$ cat src/rtl/fsm_state_reg_if.sv
// Bus between the next-state stage and the fsm_state_reg state register.
// The prev signal exists only when FSM_STATE_REG_HISTORY_EN is defined.
interface fsm_state_reg_if #(
   parameter int STATE_W = 4,
   parameter int CNT_W   = 8
);
   logic               en;
   logic [STATE_W-1:0] next;
   logic               clr;
   logic [STATE_W-1:0] a;
   logic               changed;
   logic [CNT_W-1:0]   dwell;
   logic [CNT_W-1:0]   wraps;
   logic               illegal;
`ifdef FSM_STATE_REG_HISTORY_EN
   logic [STATE_W-1:0] prev;
`endif

   modport master (
      output en, next, clr,
      input  a, changed, dwell, wraps, illegal
`ifdef FSM_STATE_REG_HISTORY_EN
      , input prev
`endif
   );

   modport slave (
      input  en, next, clr,
      output a, changed, dwell, wraps, illegal
`ifdef FSM_STATE_REG_HISTORY_EN
      , output prev
`endif
   );
endinterface

$ cat src/rtl/fsm_state_reg.sv
// FSM state register with range check, change pulse, dwell/wrap counters.
// Optional FSM_STATE_REG_HISTORY_EN adds prev, the state held before the last change.
module fsm_state_reg #(
   parameter int NUM_STATES = 9,
   parameter int STATE_W    = 4,
   parameter int CNT_W      = 8
) (
   input logic            clk,
   input logic            rst_n,
   fsm_state_reg_if.slave bus
);

   localparam logic [STATE_W:0]   NUM_S = (STATE_W+1)'(NUM_STATES);
   localparam logic [STATE_W-1:0] LAST  = STATE_W'(NUM_STATES - 1);

   logic [STATE_W-1:0] a_q, a_d;
   logic               changed_q, changed_d;
   logic [CNT_W-1:0]   dwell_q, dwell_d;
   logic [CNT_W-1:0]   wraps_q, wraps_d;
   logic               illegal_q, illegal_d;
   logic               legal;
   logic               wrap_ev;
   logic               illegal_ev;
`ifdef FSM_STATE_REG_HISTORY_EN
   logic [STATE_W-1:0] prev_q, prev_d;
`endif

   always_comb begin
      legal      = ({1'b0, bus.next} < NUM_S);
      // Wraps count only genuine loads of 0 from the last state, never substitutions.
      wrap_ev    = bus.en && legal && (bus.next == '0) && (a_q == LAST);
      illegal_ev = bus.en && !legal;

      a_d = a_q;
      if (bus.en) begin
         a_d = legal ? bus.next : '0;
      end
      changed_d = (a_d != a_q);

      if (changed_d) begin
         dwell_d = '0;
      end else if (dwell_q == '1) begin
         dwell_d = dwell_q;
      end else begin
         dwell_d = dwell_q + CNT_W'(1);
      end

      wraps_d   = bus.clr ? '0 : wraps_q + CNT_W'(wrap_ev);
      illegal_d = bus.clr ? 1'b0 : (illegal_q | illegal_ev);

`ifdef FSM_STATE_REG_HISTORY_EN
      prev_d = changed_d ? a_q : prev_q;
`endif
   end

   always_ff @(posedge clk or negedge rst_n) begin
      if (!rst_n) begin
         a_q       <= '0;
         changed_q <= 1'b0;
         dwell_q   <= '0;
         wraps_q   <= '0;
         illegal_q <= 1'b0;
`ifdef FSM_STATE_REG_HISTORY_EN
         prev_q    <= '0;
`endif
      end else begin
         a_q       <= a_d;
         changed_q <= changed_d;
         dwell_q   <= dwell_d;
         wraps_q   <= wraps_d;
         illegal_q <= illegal_d;
`ifdef FSM_STATE_REG_HISTORY_EN
         prev_q    <= prev_d;
`endif
      end
   end

   assign bus.a       = a_q;
   assign bus.changed = changed_q;
   assign bus.dwell   = dwell_q;
   assign bus.wraps   = wraps_q;
   assign bus.illegal = illegal_q;
`ifdef FSM_STATE_REG_HISTORY_EN
   assign bus.prev    = prev_q;
`endif

endmodule

$ cat src/flat_wrapper.sv
// flat-port wrapper written by rule: the top's interface ports become plain ports
module fsm_state_reg_flat 
#(
   parameter int NUM_STATES = 9,
   parameter int STATE_W    = 4,
   parameter int CNT_W      = 8
)
  (clk, rst_n, bus_en, bus_next, bus_clr, bus_a, bus_changed, bus_dwell, bus_wraps, bus_illegal);
  fsm_state_reg_if #(.STATE_W(STATE_W), .CNT_W(CNT_W)) bus_i ();
  input logic clk;
  input logic rst_n;
  input wire logic [$bits(bus_i.en)-1:0] bus_en;
  input wire logic [$bits(bus_i.next)-1:0] bus_next;
  input wire logic [$bits(bus_i.clr)-1:0] bus_clr;
  output wire logic [$bits(bus_i.a)-1:0] bus_a;
  output wire logic [$bits(bus_i.changed)-1:0] bus_changed;
  output wire logic [$bits(bus_i.dwell)-1:0] bus_dwell;
  output wire logic [$bits(bus_i.wraps)-1:0] bus_wraps;
  output wire logic [$bits(bus_i.illegal)-1:0] bus_illegal;
  assign bus_i.en = bus_en;
  assign bus_i.next = bus_next;
  assign bus_i.clr = bus_clr;
  assign bus_a = bus_i.a;
  assign bus_changed = bus_i.changed;
  assign bus_dwell = bus_i.dwell;
  assign bus_wraps = bus_i.wraps;
  assign bus_illegal = bus_i.illegal;
  fsm_state_reg #(.NUM_STATES(NUM_STATES), .STATE_W(STATE_W), .CNT_W(CNT_W)) u_core (.clk(clk), .rst_n(rst_n), .bus(bus_i));
endmodule
$ cat config.mk
export PLATFORM = asap7
export DESIGN_NAME = fsm_state_reg_flat
export DESIGN_NICKNAME = d
export VERILOG_FILES = /design/src/rtl/fsm_state_reg_if.sv /design/src/rtl/fsm_state_reg.sv /design/src/flat_wrapper.sv
export SDC_FILE = /design/constraint.sdc
export NUM_CORES = 1
export LEC_CHECK = 0
export ABC_CLOCK_PERIOD_IN_PS = 250
export CORE_MARGIN = 1.2
export CORE_UTILIZATION = 30
export CORNER = BC
export DETAILED_ROUTE_END_ITERATION = 7
export DONT_BUFFER_PORTS = 1
export GPL_ROUTABILITY_DRIVEN = 0
export SYNTH_ARGS = -nofsm -noshare
export SYNTH_HDL_FRONTEND = slang
export SYNTH_SLANG_ARGS = --single-unit
export TNS_END_PERCENT = 30
$ cat constraint.sdc
# times in ps, capacitances in fF
create_clock -name clk -period 250 [get_ports clk]
set_clock_uncertainty 15 [all_clocks]
set_input_delay 37.5 -clock clk [delete_from_list [all_inputs] [get_ports clk]]
set_output_delay 37.5 -clock clk [all_outputs]
set_load 0.5 [all_outputs]
## Yosys cells after proc, flatten, opt, wreduce, memory -nomap -nowiden

Index checks and enable logic that the tools add are counted.

- Add/sub/neg operators: 2
- Magnitude comparators: 1
- Equal/unequal tests: 4
- Muxes and demuxes: 6
- Bitwise gates (word level): 1
- Reductions and logical operators: 6

Operators by type and width:

| kind | number |
|---|---|
| 2-to-1 mux 8 bit | 3 |
| adder 8 x 1 -> 8 bit | 1 |
| adder 8 x 1 -> 8 bit, second input constant | 1 |
| equality test 8 bit, second input constant | 1 |
| 2-to-1 mux 4 bit | 2 |
| equality test 4 bit, second input constant | 1 |
| logical AND 1 bit | 4 |
| zero test 4 bit | 1 |
| less-than comparator 4 bit, second input constant | 1 |
| inequality test 4 bit | 1 |
| inequality test 2 x 1 -> 1 bit, second input constant | 1 |
| zero test 1 bit | 1 |
| 2-to-1 mux 1 bit | 1 |
| bitwise OR 1 bit | 1 |

- Bits in registers: 22
- Input port bits: 8
- Word-level logic and storage cells: 25

## Longest topological paths before layout

Gate-level depths: netlist (run 1).

- Depth after elaboration: 6
- Mapped depth: 5
- Gate-level depth less buffers: 4

## Least setup slack after synthesis (run 1)

OpenSTA, ideal clock, no wires.

- Path type: flip-flop to flip-flop
- From: register u_core.dwell_q[3] (netlist: u_core.bus.dwell[3])
- To: register u_core.dwell_q[6] (netlist: u_core.bus.dwell[6])
- Data arrival time: 162.4 ps
- Path slack: 66.7 ps
- Stages on the path, launching flop included: 6
- Path through: DFFASRHQNx1 BUFx6f OR5x1 OR4x1 OA21x2 OA211x2

- Word-level cells in the longest chain between the ends: 3

RTL lines:

| what | line | source |
|---|---|---|
| from (decl) | fsm_state_reg.sv:18 | `logic [CNT_W-1:0] dwell_q, dwell_d;` |
| from (signal assigned) | fsm_state_reg.sv:69 | `dwell_q <= dwell_d;` |
| adder 8 x 1 -> 8 bit | fsm_state_reg.sv:45 | `dwell_d = dwell_q + CNT_W'(1);` |
| 2-to-1 mux 8 bit | fsm_state_reg.sv:42 | `end else if (dwell_q == '1) begin` |
| 2-to-1 mux 8 bit | fsm_state_reg.sv:40 | `if (changed_d) begin` |

Several ways; a longest one is shown, not always the timed one. The select of a mux whose other input is x is not followed.
A chain may end at the register's enable or synchronous reset.

## Final worst setup path (run 1)

Ends and elaborated chain as after synthesis.

==> out/results.ini, run 1 <==
[power]
intPower_mw = 0.1290
p_comb_frac = 0.239
peakVddDrop_v = 0.002283
clock_share_of_power = 0.268
power.switching_mw = 0.07239
seq_power_share = 0.493
leakagePower_nw = 9.363
switching_share = 0.3595
power-per-cell-area_nw_per_um2 = 8881

[sta]
setup_repair_after_global_routing_missed_its_margin = no
fin_worst_hold_slack_ps = 5.000
report.final.slew_viol_count = 0
maxClockFrequency_mhz = 5187
worstMarginPinSlew_ps = 71.85
max_slew_margin = 0.7755
fin_setup_tns_ps = 0
setup_viol = 0
final_min_period_over_clock_period = 0.7712
setup_ws_ps = 57.20
period_minus_slack_ps = 192.8
final_hold_viol_count = 0

[synthesis]
post-synth-top-count-cell = INVx1_ASAP7_75t_R
sequential_to_total_area_share_from_yosys_stat = 0.4330
synth_top_cells_by_count = 28 x INVx1_ASAP7_75t_R, 22 x DFFASRHQNx1_ASAP7_75t_R, 9 x OA211x2_ASAP7_75t_R
syn_area_um2 = 19.26
netlist.top_cell.by_area = DFFASRHQNx1_ASAP7_75t_R
synth_comb_area_leader = simple AND/OR/NAND/NOR gates
asyncSetResetFlopFracSynth = 1.000
area_fraction_in_compound_gates_after_synthesis = 0.2188
synthesized_area_fraction_occupied_by_and_or_nand_nor_cells = 0.2377
library_cells_used_by_synthesis = 30
synth_top_flop_cell = DFFASRHQNx1_ASAP7_75t_R
syn_avg_cell_area_um2 = 0.1396
leading_post_synthesis_cells_by_cell_area = DFFASRHQNx1_ASAP7_75t_R 43%, INVx1_ASAP7_75t_R 6.4%, OA211x2_ASAP7_75t_R 5.5%, AO21x1_ASAP7_75t_R 3.6%, NOR3x1_ASAP7_75t_R 3.3%
synthXorXnorAreaFrac = 0.02574
ys_warn_count = 1
ys_seq_elements = 22
proportion_of_netlist_area_held_by_the_largest_area_contributor = 0.4330
synth_adder_area_share = 0
synth_cells = 138

[critical_path]
timing.critical_path.fanout_max = 6
timing.critical_path.from_type = flop
critical-path-slowest-cell = DFFASRHQNx1_ASAP7_75t_R
kind_of_critical_path = reg2reg
arrival_ps = 212
critPathRequiredTime_ps = 269
critPathTopFamily = simple AND/OR/NAND/NOR gates
endpoint_kind = flop
timing.critical_path.cells = OR5x1 -> OR4x1 -> OA21x2 -> OA211x2
worst-path-buf-inv = 0
slowest_delay_ps = 62

[place]
place_worst_setup_slack_ps = 58.84
numPortBuffers = 0
post-dp-hpwl_um = 289
postPlaceCellArea_um2 = 21.51
place_inst = 213

[grt]
grt_first_pass_wirelength_um = 636
grt.total_usage = 0.04530
number_of_global_route_vias_before_repair = 1248
grt_start_max_net_pins = 23
overflow = 0

[clock_tree]
numCtsBuffers = 3
clockRootBuffer = BUFx2_ASAP7_75t_R
cts.repair.resized = 0
post_cts.repair.setup_buffers = 0
clock-sinks = 22
clk_pin_slew_worst_paths_ps = 26
max-clock-path-buffers = 2
worst_skew_pair.late_latency_ps = 34
ctsHtreeMaxLevel = 1
tritoncts = done

[drt]
wl_per_cell_um = 1.703
detail_route.vias_per_cell = 6.009
post_route_wl_um = 390
first_pass_iters = 3
dr_total_vias = 1376
drc = 0
ant_nets = 0
drt_iter0_markers = 45

[die]
rows = 29
floorplan.io_pins = 30
initial_core_util = 0.3099
die_width_um = 10.41
core_area_um2 = 62.15
height_of_the_die_um = 10.41
fp.dieArea_um2 = 108.4

[finish]
drive_gt1_frac = 0.2456
final_net_count = 181
multi_input_comb_area_um2 = 9.287
finalInstanceArea_um2 = 22.67
fillerInstances = 325
post_layout_nonfiller_instances = 229
ff_latch_area_um2 = 8.340
ant_diodes = 0
layout-area-overhead-vs-synth_pct = 17.71

[outcome]
outcome = finished clean

[hold_path]
classification_of_the_worst_slack_hold_path = in2async

[job]
cap_viol_max_count = 0

-- logic make-up after synthesis --
family / Yosys count
simple gates: 45
compound gates: 35
buf+inv: 32
flops: 22
xor+xnor: 3
other cells: 1
-- worst paths after layout --
kind / slack (ps) / to / cells past startpoint / startpoint
min reg2reg: 27 / u_core.bus.wraps[5] / 1 / u_core.bus.wraps[5]
max: 57 / u_core.bus.dwell[6] / 4 / u_core.bus.dwell[3]
min: 5 / u_core.bus.changed / 2 / rst_n
max in group asynchronous: 198 / u_core.bus.dwell[5] / 2 / rst_n
min in group clk: 8 / u_core.bus.a[3] / 3 / bus_next[3]
max reg2reg: 57 / u_core.bus.dwell[6] / 4 / u_core.bus.dwell[3]
-- area by class of cell --
type / count / area share
Clock buffer: 3 / 0.009646
Inverter: 28 / 0.05402
Multi-Input combinational cell: 83 / 0.4096
Sequential cell: 22 / 0.3678
Tap cell: 58 / 0.07460
Tie cell: 22 / 0.04244
Timing Repair Buffer: 13 / 0.04180
-- power groups by stage --
stage	combinational [mW]	sequential (mW)	clock, mW
2_1_floorplan	0.0389	0.101	0
3_3_place_gp	0.0408	0.102	0
3_5_place_dp	0.0408	0.102	0
4_1_cts	0.0489	0.0994	0.0568
5_1_grt	0.0517	0.100	0.0602
6_report	0.0482	0.0993	0.0539
-- routing by layer --
layer | GRT usage | routed length [um] | vias to the layer above
M1 | - | - | 525
M2 | 0.1081 | 166 | 765
M3 | 0.08164 | 173 | 65
M4 | 0.01507 | 31 | 21
M5 | 0.01754 | 18 | 0
M6 | 0 | 0 | 0
M7 | 0 | 0 | -
-- what timing repair did --
item,CTS,global route
setup endpoints to repair,0,0
hold endpoints to repair,34,0
hold buffers,13,0
-- metrics by stage --
step                  util  power [mW]
floorplan                -      0.1397
global placement    0.3460      0.1429
detailed placement  0.3460      0.1430
CTS                 0.3648      0.2051
global route        0.3648      0.2120
finish              0.3648      0.2014
-- placed cells by master (no fill, tap or decap), types with 4 or more instances in the layout --
master,n
TIEHIx1_ASAP7_75t_R,22
OR4x1_ASAP7_75t_R,5
AND3x1_ASAP7_75t_R,7
OR3x1_ASAP7_75t_R,7
NOR2x1_ASAP7_75t_R,6
NOR3x1_ASAP7_75t_R,4
OA211x2_ASAP7_75t_R,9
DFFASRHQNx1_ASAP7_75t_R,22
BUFx2_ASAP7_75t_R,16
AO21x1_ASAP7_75t_R,8
AND2x2_ASAP7_75t_R,4
OA21x2_ASAP7_75t_R,6
INVx1_ASAP7_75t_R,28
-- sequential cells by signal (all words and copies together), names as in the netlist --
register	cells
u_core.bus.changed	1
u_core.bus.a	4
u_core.bus.dwell	8
u_core.bus.wraps	8
u_core.bus.illegal	1
No activity file was read; power rests on OpenSTA's default activity.
==> inputs of run 2 (changes only) <==
ABC_CLOCK_PERIOD_IN_PS = 157   (was 250)
clock period = 157 ps   (was 250 ps; I/O delays follow)
==> run 2 against run 1 <==
The run now ends with setup timing unresolved. Flip-flop and latch count stayed put. Core utilization is 7.3 points higher. Global-route usage is 0.65 points higher. Via count grew 15%. Critical path depth rose by 1. Die area did not move. Cell area increased by 20%. Sequential power is 54% higher. Cell count rose by 21%. Critical path type unchanged.
==> out/results.ini, run 2 (synthesized netlist as in run 1, its figures left out) <==
[sta]
final_hold_viol_count = 0  ; unchanged
period_minus_slack_ps = 177.2  ; was 192.8 ps
max_slew_margin = 0.7802  ; was 0.7755
setup_ws_ps = -20.20  ; was 57.20 ps
fin_worst_hold_slack_ps = 2.725  ; was 5.000 ps
final_min_period_over_clock_period = 1.129  ; was 0.7712
setup_viol = 22  ; was 0
setup_repair_after_global_routing_missed_its_margin = yes  ; was no
worstMarginPinSlew_ps = 70.35  ; was 71.85 ps
report.final.slew_viol_count = 0  ; unchanged
maxClockFrequency_mhz = 5643  ; was 5187 MHz

[critical_path]
endpoint_kind = flop  ; unchanged
endpoint = u_core.bus.dwell[2]  ; was u_core.bus.dwell[6]
worst_r2r_path_depth = 5  ; was 4
kind_of_critical_path = reg2reg  ; unchanged
arrival_ps = 199  ; was 212 ps
rrSetupSlack_ps = -20  ; was 57 ps
startpoint = u_core.bus.dwell[0]  ; was u_core.bus.dwell[3]
timing.critical_path.from_type = flop  ; unchanged
reg2reg_start = u_core.bus.dwell[0]  ; was u_core.bus.dwell[3]
critPathRequiredTime_ps = 179  ; was 269 ps
worst_r2r_endpoint = u_core.bus.dwell[2]  ; was u_core.bus.dwell[6]
timing.critical_path.fanout_max = 3  ; was 6

[die]
fp.dieArea_um2 = 108.4  ; unchanged
die_width_um = 10.41  ; unchanged
height_of_the_die_um = 10.41  ; unchanged
core_area_um2 = 62.15  ; unchanged
floorplan.io_pins = 30  ; unchanged
initial_core_util = 0.3099  ; unchanged
rows = 29  ; unchanged

[power]
peakVddDrop_v = 0.004224  ; was 0.002283 V
power-per-cell-area_nw_per_um2 = 14170  ; was 8881 nW/um2
leakagePower_nw = 14.48  ; was 9.363 nW

[finish]
mostFrequentLayoutCells = 39 x BUFx3_ASAP7_75t_R, 22 x BUFx2_ASAP7_75t_R, 22 x DFFASRHQNx1_ASAP7_75t_R, 22 x TIEHIx1_ASAP7_75t_R, 18 x INVx1_ASAP7_75t_R  ; was 28 x INVx1_ASAP7_75t_R, 22 x DFFASRHQNx1_ASAP7_75t_R, 22 x TIEHIx1_ASAP7_75t_R
ant_diodes = 0  ; unchanged
finalInstanceArea_um2 = 27.21  ; was 22.67 um2
layout_commonest_cell = BUFx3_ASAP7_75t_R  ; was INVx1_ASAP7_75t_R
fillerInstances = 345  ; was 325
layout-area-overhead-vs-synth_pct = 41.26  ; was 17.71%
final_net_count = 227  ; was 181
layout.core_utilization = 0.4377  ; was 0.3648
drive_gt1_frac = 0.4633  ; was 0.2456

[clock_tree]
clockRootBuffer = BUFx2_ASAP7_75t_R  ; unchanged
max-clock-path-buffers = 2  ; unchanged
ctsHtreeMaxLevel = 1  ; unchanged
numCtsBuffers = 3  ; unchanged
tritoncts = done  ; unchanged
clock-sinks = 22  ; unchanged
clk_pin_slew_worst_paths_ps = 30  ; was 26 ps
worst_skew_pair.late_latency_ps = 37  ; was 34 ps

[grt]
grt_start_max_net_pins = 23  ; unchanged
grt.total_usage = 0.05184  ; was 0.04530
overflow = 0  ; unchanged
grt_first_pass_wirelength_um = 728  ; was 636 um
number_of_global_route_vias_before_repair = 1557  ; was 1248

[place]
numPortBuffers = 0  ; unchanged
post-dp-hpwl_um = 319.5  ; was 289 um
place_worst_setup_slack_ps = -19.38  ; was 58.84 ps
postPlaceCellArea_um2 = 24.76  ; was 21.51 um2

[outcome]
failed_checks = setup timing
outcome = finished with violations  ; was finished clean

[drt]
ant_nets = 0  ; unchanged
drt_iter0_markers = 31  ; was 45
wl_per_cell_um = 1.565  ; was 1.703 um
first_pass_iters = 3  ; unchanged
post_route_wl_um = 432  ; was 390 um
drc = 0  ; unchanged
dr_total_vias = 1589  ; was 1376
detail_route.vias_per_cell = 5.757  ; was 6.009

[hold_path]
hold_crit_start = bus_next[0]
classification_of_the_worst_slack_hold_path = in2reg  ; was in2async

[job]
cap_viol_max_count = 0  ; unchanged

-- run 2: cell count changes in the layout (fill, tap and decap cells not counted) --
cell | before | now
BUFx3_ASAP7_75t_R | 0 | 39
INVx1_ASAP7_75t_R | 28 | 18
INVx2_ASAP7_75t_R | 0 | 10
BUFx2_ASAP7_75t_R | 16 | 22
AND2x2_ASAP7_75t_R | 4 | 3
AND2x4_ASAP7_75t_R | 0 | 1
AND3x1_ASAP7_75t_R | 7 | 6
AND3x4_ASAP7_75t_R | 0 | 1
AND5x1_ASAP7_75t_R | 3 | 2
AND5x2_ASAP7_75t_R | 0 | 1
INVx3_ASAP7_75t_R | 0 | 1
OR4x2_ASAP7_75t_R | 0 | 1
-- run 2: where the power goes --
part / total (mW) / switching [mW] / internal, mW
registers: 0.153 / 0.00903 / 0.144
logic: 0.134 / 0.0602 / 0.0736
clock network: 0.0989 / 0.0691 / 0.0298
total: 0.385 / 0.138 / 0.247
-- run 2: worst min-delay path by stage --
| stage | end | slack [ps] | cells after the start |
|---|---|---|---|
| 3_5_place_dp | u_core.bus.wraps[4] | -8 | 0 |
| 3_3_place_gp | u_core.bus.wraps[5] | -8 | 0 |
| 6_report | u_core.bus.a[0] | 3 | 4 |
| 5_1_grt | u_core.bus.a[3] | 0.6 | 4 |
| 2_1_floorplan | u_core.bus.a[0] | -8 | 0 |
| 4_1_cts | u_core.bus.a[3] | 2 | 4 |
-- run 2: layout make-up --
type                    count  area [um2]  area share
inverters                  28       1.371     0.05038
flip-flops and latches     22       8.340      0.3065
clock buffers               3      0.2187    0.008039
repair buffers             58       4.797      0.1763
clock inverters             1     0.07290    0.002680
tie cells                  22      0.9623     0.03537
multi-input cells          84       9.754      0.3585
well taps                  58       1.691     0.06217
-- run 2: repair_timing --
item	in CTS	in global routing
resized for setup	7	6
gates cloned	1	0
endpoints found under the setup margin	21	30
pin swaps	15	7
setup buffers	1	1
endpoints found under the hold margin	36	0
hold buffers	19	0
-- run 2: critical path: stages, from the launching register on --
cell,delay [ps]
DFFASRHQNx1_ASAP7_75t_R,50
BUFx3_ASAP7_75t_R,19
OR4x1_ASAP7_75t_R,26
OA211x2_ASAP7_75t_R,26
XNOR2x1_ASAP7_75t_R,16
OA211x2_ASAP7_75t_R,25
-- run 2: metrics by stage --
step	total power [mW]	setup TNS, ps	std cells
5_1_grt	0.4044	-371.3	276
2_1_floorplan	0.2226	-168.2	159
3_3_place_gp	0.2627	-185.0	250
3_5_place_dp	0.2634	-211.9	250
6_report	0.3854	-261.3	276
4_1_cts	0.3858	-242.9	275
-- run 2: metal layers --
| metal | routed length [um] | vias up | GRT usage | share of wire |
|---|---|---|---|---|
| M6 | 0 | 0 | 0 | 0 |
| M1 | - | 621 | - | - |
| M4 | 31 | 22 | 0.01471 | 0.072 |
| M2 | 182 | 876 | 0.1182 | 0.42 |
| M5 | 26 | 0 | 0.02441 | 0.060 |
| M7 | 0 | - | 0 | 0 |
| M3 | 192 | 70 | 0.09689 | 0.44 |
==> inputs of run 3 (changes only) <==
ABC_CLOCK_PERIOD_IN_PS = 190   (was 157)
clock period = 190 ps   (was 157 ps; I/O delays follow)
==> run 3 against run 2 <==
The run now ends clean. Register-to-register slack better by 27 ps. Flip-flop and latch count is the same. Cell area down 11%. Die area unchanged. Combinational power is 41% lower. Clock power is 2% lower. First-iteration DRC count decreased by 3.2%. Via count down 9.7%. Sequential share of layout area rose by 3.9 points. Wire length decreased by 6.7%. Core utilization decreased by 4.9 points. Critical endpoint is now u_core.bus.dwell[6]. Largest power group unchanged. Highest routed layer unchanged.
==> out/results.ini, run 3 (synthesized netlist as in run 1, its figures left out) <==
[finish]
layout_commonest_cell = INVx1_ASAP7_75t_R  ; was BUFx3_ASAP7_75t_R
multi_input_comb_area_um2 = 9.287  ; was 9.754 um2
drive_gt1_frac = 0.3138  ; was 0.4633
layout-area-overhead-vs-synth_pct = 25.44  ; was 41.26%
final_net_count = 197  ; was 227
fillerInstances = 332  ; was 345
ff_latch_area_um2 = 8.340  ; unchanged
mostFrequentLayoutCells = 28 x INVx1_ASAP7_75t_R, 22 x BUFx2_ASAP7_75t_R, 22 x DFFASRHQNx1_ASAP7_75t_R, 22 x TIEHIx1_ASAP7_75t_R, 10 x BUFx3_ASAP7_75t_R  ; was 39 x BUFx3_ASAP7_75t_R, 22 x BUFx2_ASAP7_75t_R, 22 x DFFASRHQNx1_ASAP7_75t_R, 22 x TIEHIx1_ASAP7_75t_R, 18 x INVx1_ASAP7_75t_R
layout.core_utilization = 0.3887  ; was 0.4377
ant_diodes = 0  ; unchanged

[critical_path]
worst_r2r_endpoint = u_core.bus.dwell[6]  ; was u_core.bus.dwell[2]
reg2reg_start = u_core.bus.a[2]  ; was u_core.bus.dwell[0]
timing.critical_path.from_type = flop  ; unchanged
startpoint = u_core.bus.a[2]  ; was u_core.bus.dwell[0]
arrival_ps = 203  ; was 199 ps
worst_r2r_path_depth = 4  ; was 5
critPathRequiredTime_ps = 210  ; was 179 ps
endpoint_kind = flop  ; unchanged
endpoint = u_core.bus.dwell[6]  ; was u_core.bus.dwell[2]
timing.critical_path.fanout_max = 9  ; was 3
kind_of_critical_path = reg2reg  ; unchanged
rrSetupSlack_ps = 6  ; was -20 ps

[sta]
maxClockFrequency_mhz = 5444  ; was 5643 MHz
max_slew_margin = 0.7773  ; was 0.7802
worstMarginPinSlew_ps = 71.28  ; was 70.35 ps
setup_ws_ps = 6.324  ; was -20.20 ps
final_hold_viol_count = 0  ; unchanged
setup_repair_after_global_routing_missed_its_margin = no  ; was yes
report.final.slew_viol_count = 0  ; unchanged
final_min_period_over_clock_period = 0.9667  ; was 1.129
setup_viol = 0  ; was 22
period_minus_slack_ps = 183.7  ; was 177.2 ps
fin_setup_tns_ps = 0  ; was -261.3 ps
fin_worst_hold_slack_ps = 1.445  ; was 2.725 ps

[power]
peakVddDrop_v = 0.003002  ; was 0.004224 V
power_mw = 0.3028  ; was 0.3854 mW
power-per-cell-area_nw_per_um2 = 12530  ; was 14170 nW/um2
leakagePower_nw = 11.11  ; was 14.48 nW

[hold_path]
classification_of_the_worst_slack_hold_path = in2reg  ; unchanged

[drt]
ant_nets = 0  ; unchanged
dr_total_vias = 1435  ; was 1589
post_route_wl_um = 403  ; was 432 um
detail_route.vias_per_cell = 5.833  ; was 5.757
wl_per_cell_um = 1.638  ; was 1.565 um
drt_iter0_markers = 30  ; was 31
drc = 0  ; unchanged
first_pass_iters = 2  ; was 3

[clock_tree]
tritoncts = done  ; unchanged
max-clock-path-buffers = 2  ; unchanged
worst_skew_pair.late_latency_ps = 35  ; was 37 ps
clockRootBuffer = BUFx2_ASAP7_75t_R  ; unchanged
clock-sinks = 22  ; unchanged
ctsHtreeMaxLevel = 1  ; unchanged
numCtsBuffers = 3  ; unchanged
clk_pin_slew_worst_paths_ps = 27  ; was 30 ps
cts.repair.resized = 0  ; was 7

[die]
floorplan.io_pins = 30  ; unchanged
die_width_um = 10.41  ; unchanged
core_area_um2 = 62.15  ; unchanged
fp.dieArea_um2 = 108.4  ; unchanged
height_of_the_die_um = 10.41  ; unchanged
rows = 29  ; unchanged
initial_core_util = 0.3099  ; unchanged

[grt]
grt_first_pass_wirelength_um = 662  ; was 728 um
overflow = 0  ; unchanged
grt.total_usage = 0.04670  ; was 0.05184
grt_start_max_net_pins = 23  ; unchanged
number_of_global_route_vias_before_repair = 1352  ; was 1557

[outcome]
outcome = finished clean  ; was finished with violations

[place]
numPortBuffers = 0  ; unchanged
place_worst_setup_slack_ps = 9.261  ; was -19.38 ps
post-dp-hpwl_um = 303.7  ; was 319.5 um

[job]
cap_viol_max_count = 0  ; unchanged

run 3: final cells by class:
| class | count | area share |
|---|---|---|
| multi-input combinational | 83 | 0.3844 |
| tie | 22 | 0.03983 |
| clock buffer | 4 | 0.01629 |
| timing repair buffer | 29 | 0.09354 |
| inverter | 28 | 0.05069 |
| tap | 58 | 0.07001 |
| sequential | 22 | 0.3452 |
run 3: worst min-delay path by stage:
stage                      from                  end  slack (ps)  depth (start not counted)
floorplan                 rst_n      u_core.bus.a[0]          -3                          0
global placement          rst_n  u_core.bus.wraps[5]          -3                          0
detailed placement        rst_n  u_core.bus.wraps[5]          -3                          0
CTS                 bus_next[3]   u_core.bus.illegal         0.6                          3
global route            bus_clr  u_core.bus.wraps[0]         0.2                          3
finish                   bus_en      u_core.bus.a[2]           1                          3
run 3: routing by layer:
metal	track usage	up-vias	wire length, um
M7	0	-	0
M6	0	0	0
M5	0.01526	0	15
M4	0.01140	20	33
M3	0.08955	78	186
M2	0.1116	778	167
M1	-	559	-
run 3: power by group:
part           internal, mW  leakage (nW)  switching [mW]
combinational        0.0383          8.56          0.0410
sequential            0.119          2.27         0.00771
clock                0.0452         0.283          0.0519
total                 0.202          11.1           0.101
run 3: worst max-delay path, stage by stage (launching register included):
cell and delay, ps:
DFFASRHQNx1_ASAP7_75t_R 51, AND2x2_ASAP7_75t_R 24, OA21x2_ASAP7_75t_R 14, OR4x1_ASAP7_75t_R 42, OA211x2_ASAP7_75t_R 36
run 3: metrics by stage:
step           std cells  instance area, um2
2_1_floorplan        159               20.18
3_3_place_gp         223               22.38
3_5_place_dp         223               22.38
4_1_cts              245               24.09
5_1_grt              246               24.16
6_report             246               24.16
run 3: what timing repair did:
item / 4_1_cts / 5_1_grt
hold buffers: 18 / 1
setup buffers: 0 / 0
hold endpoints to repair: 36 / 1
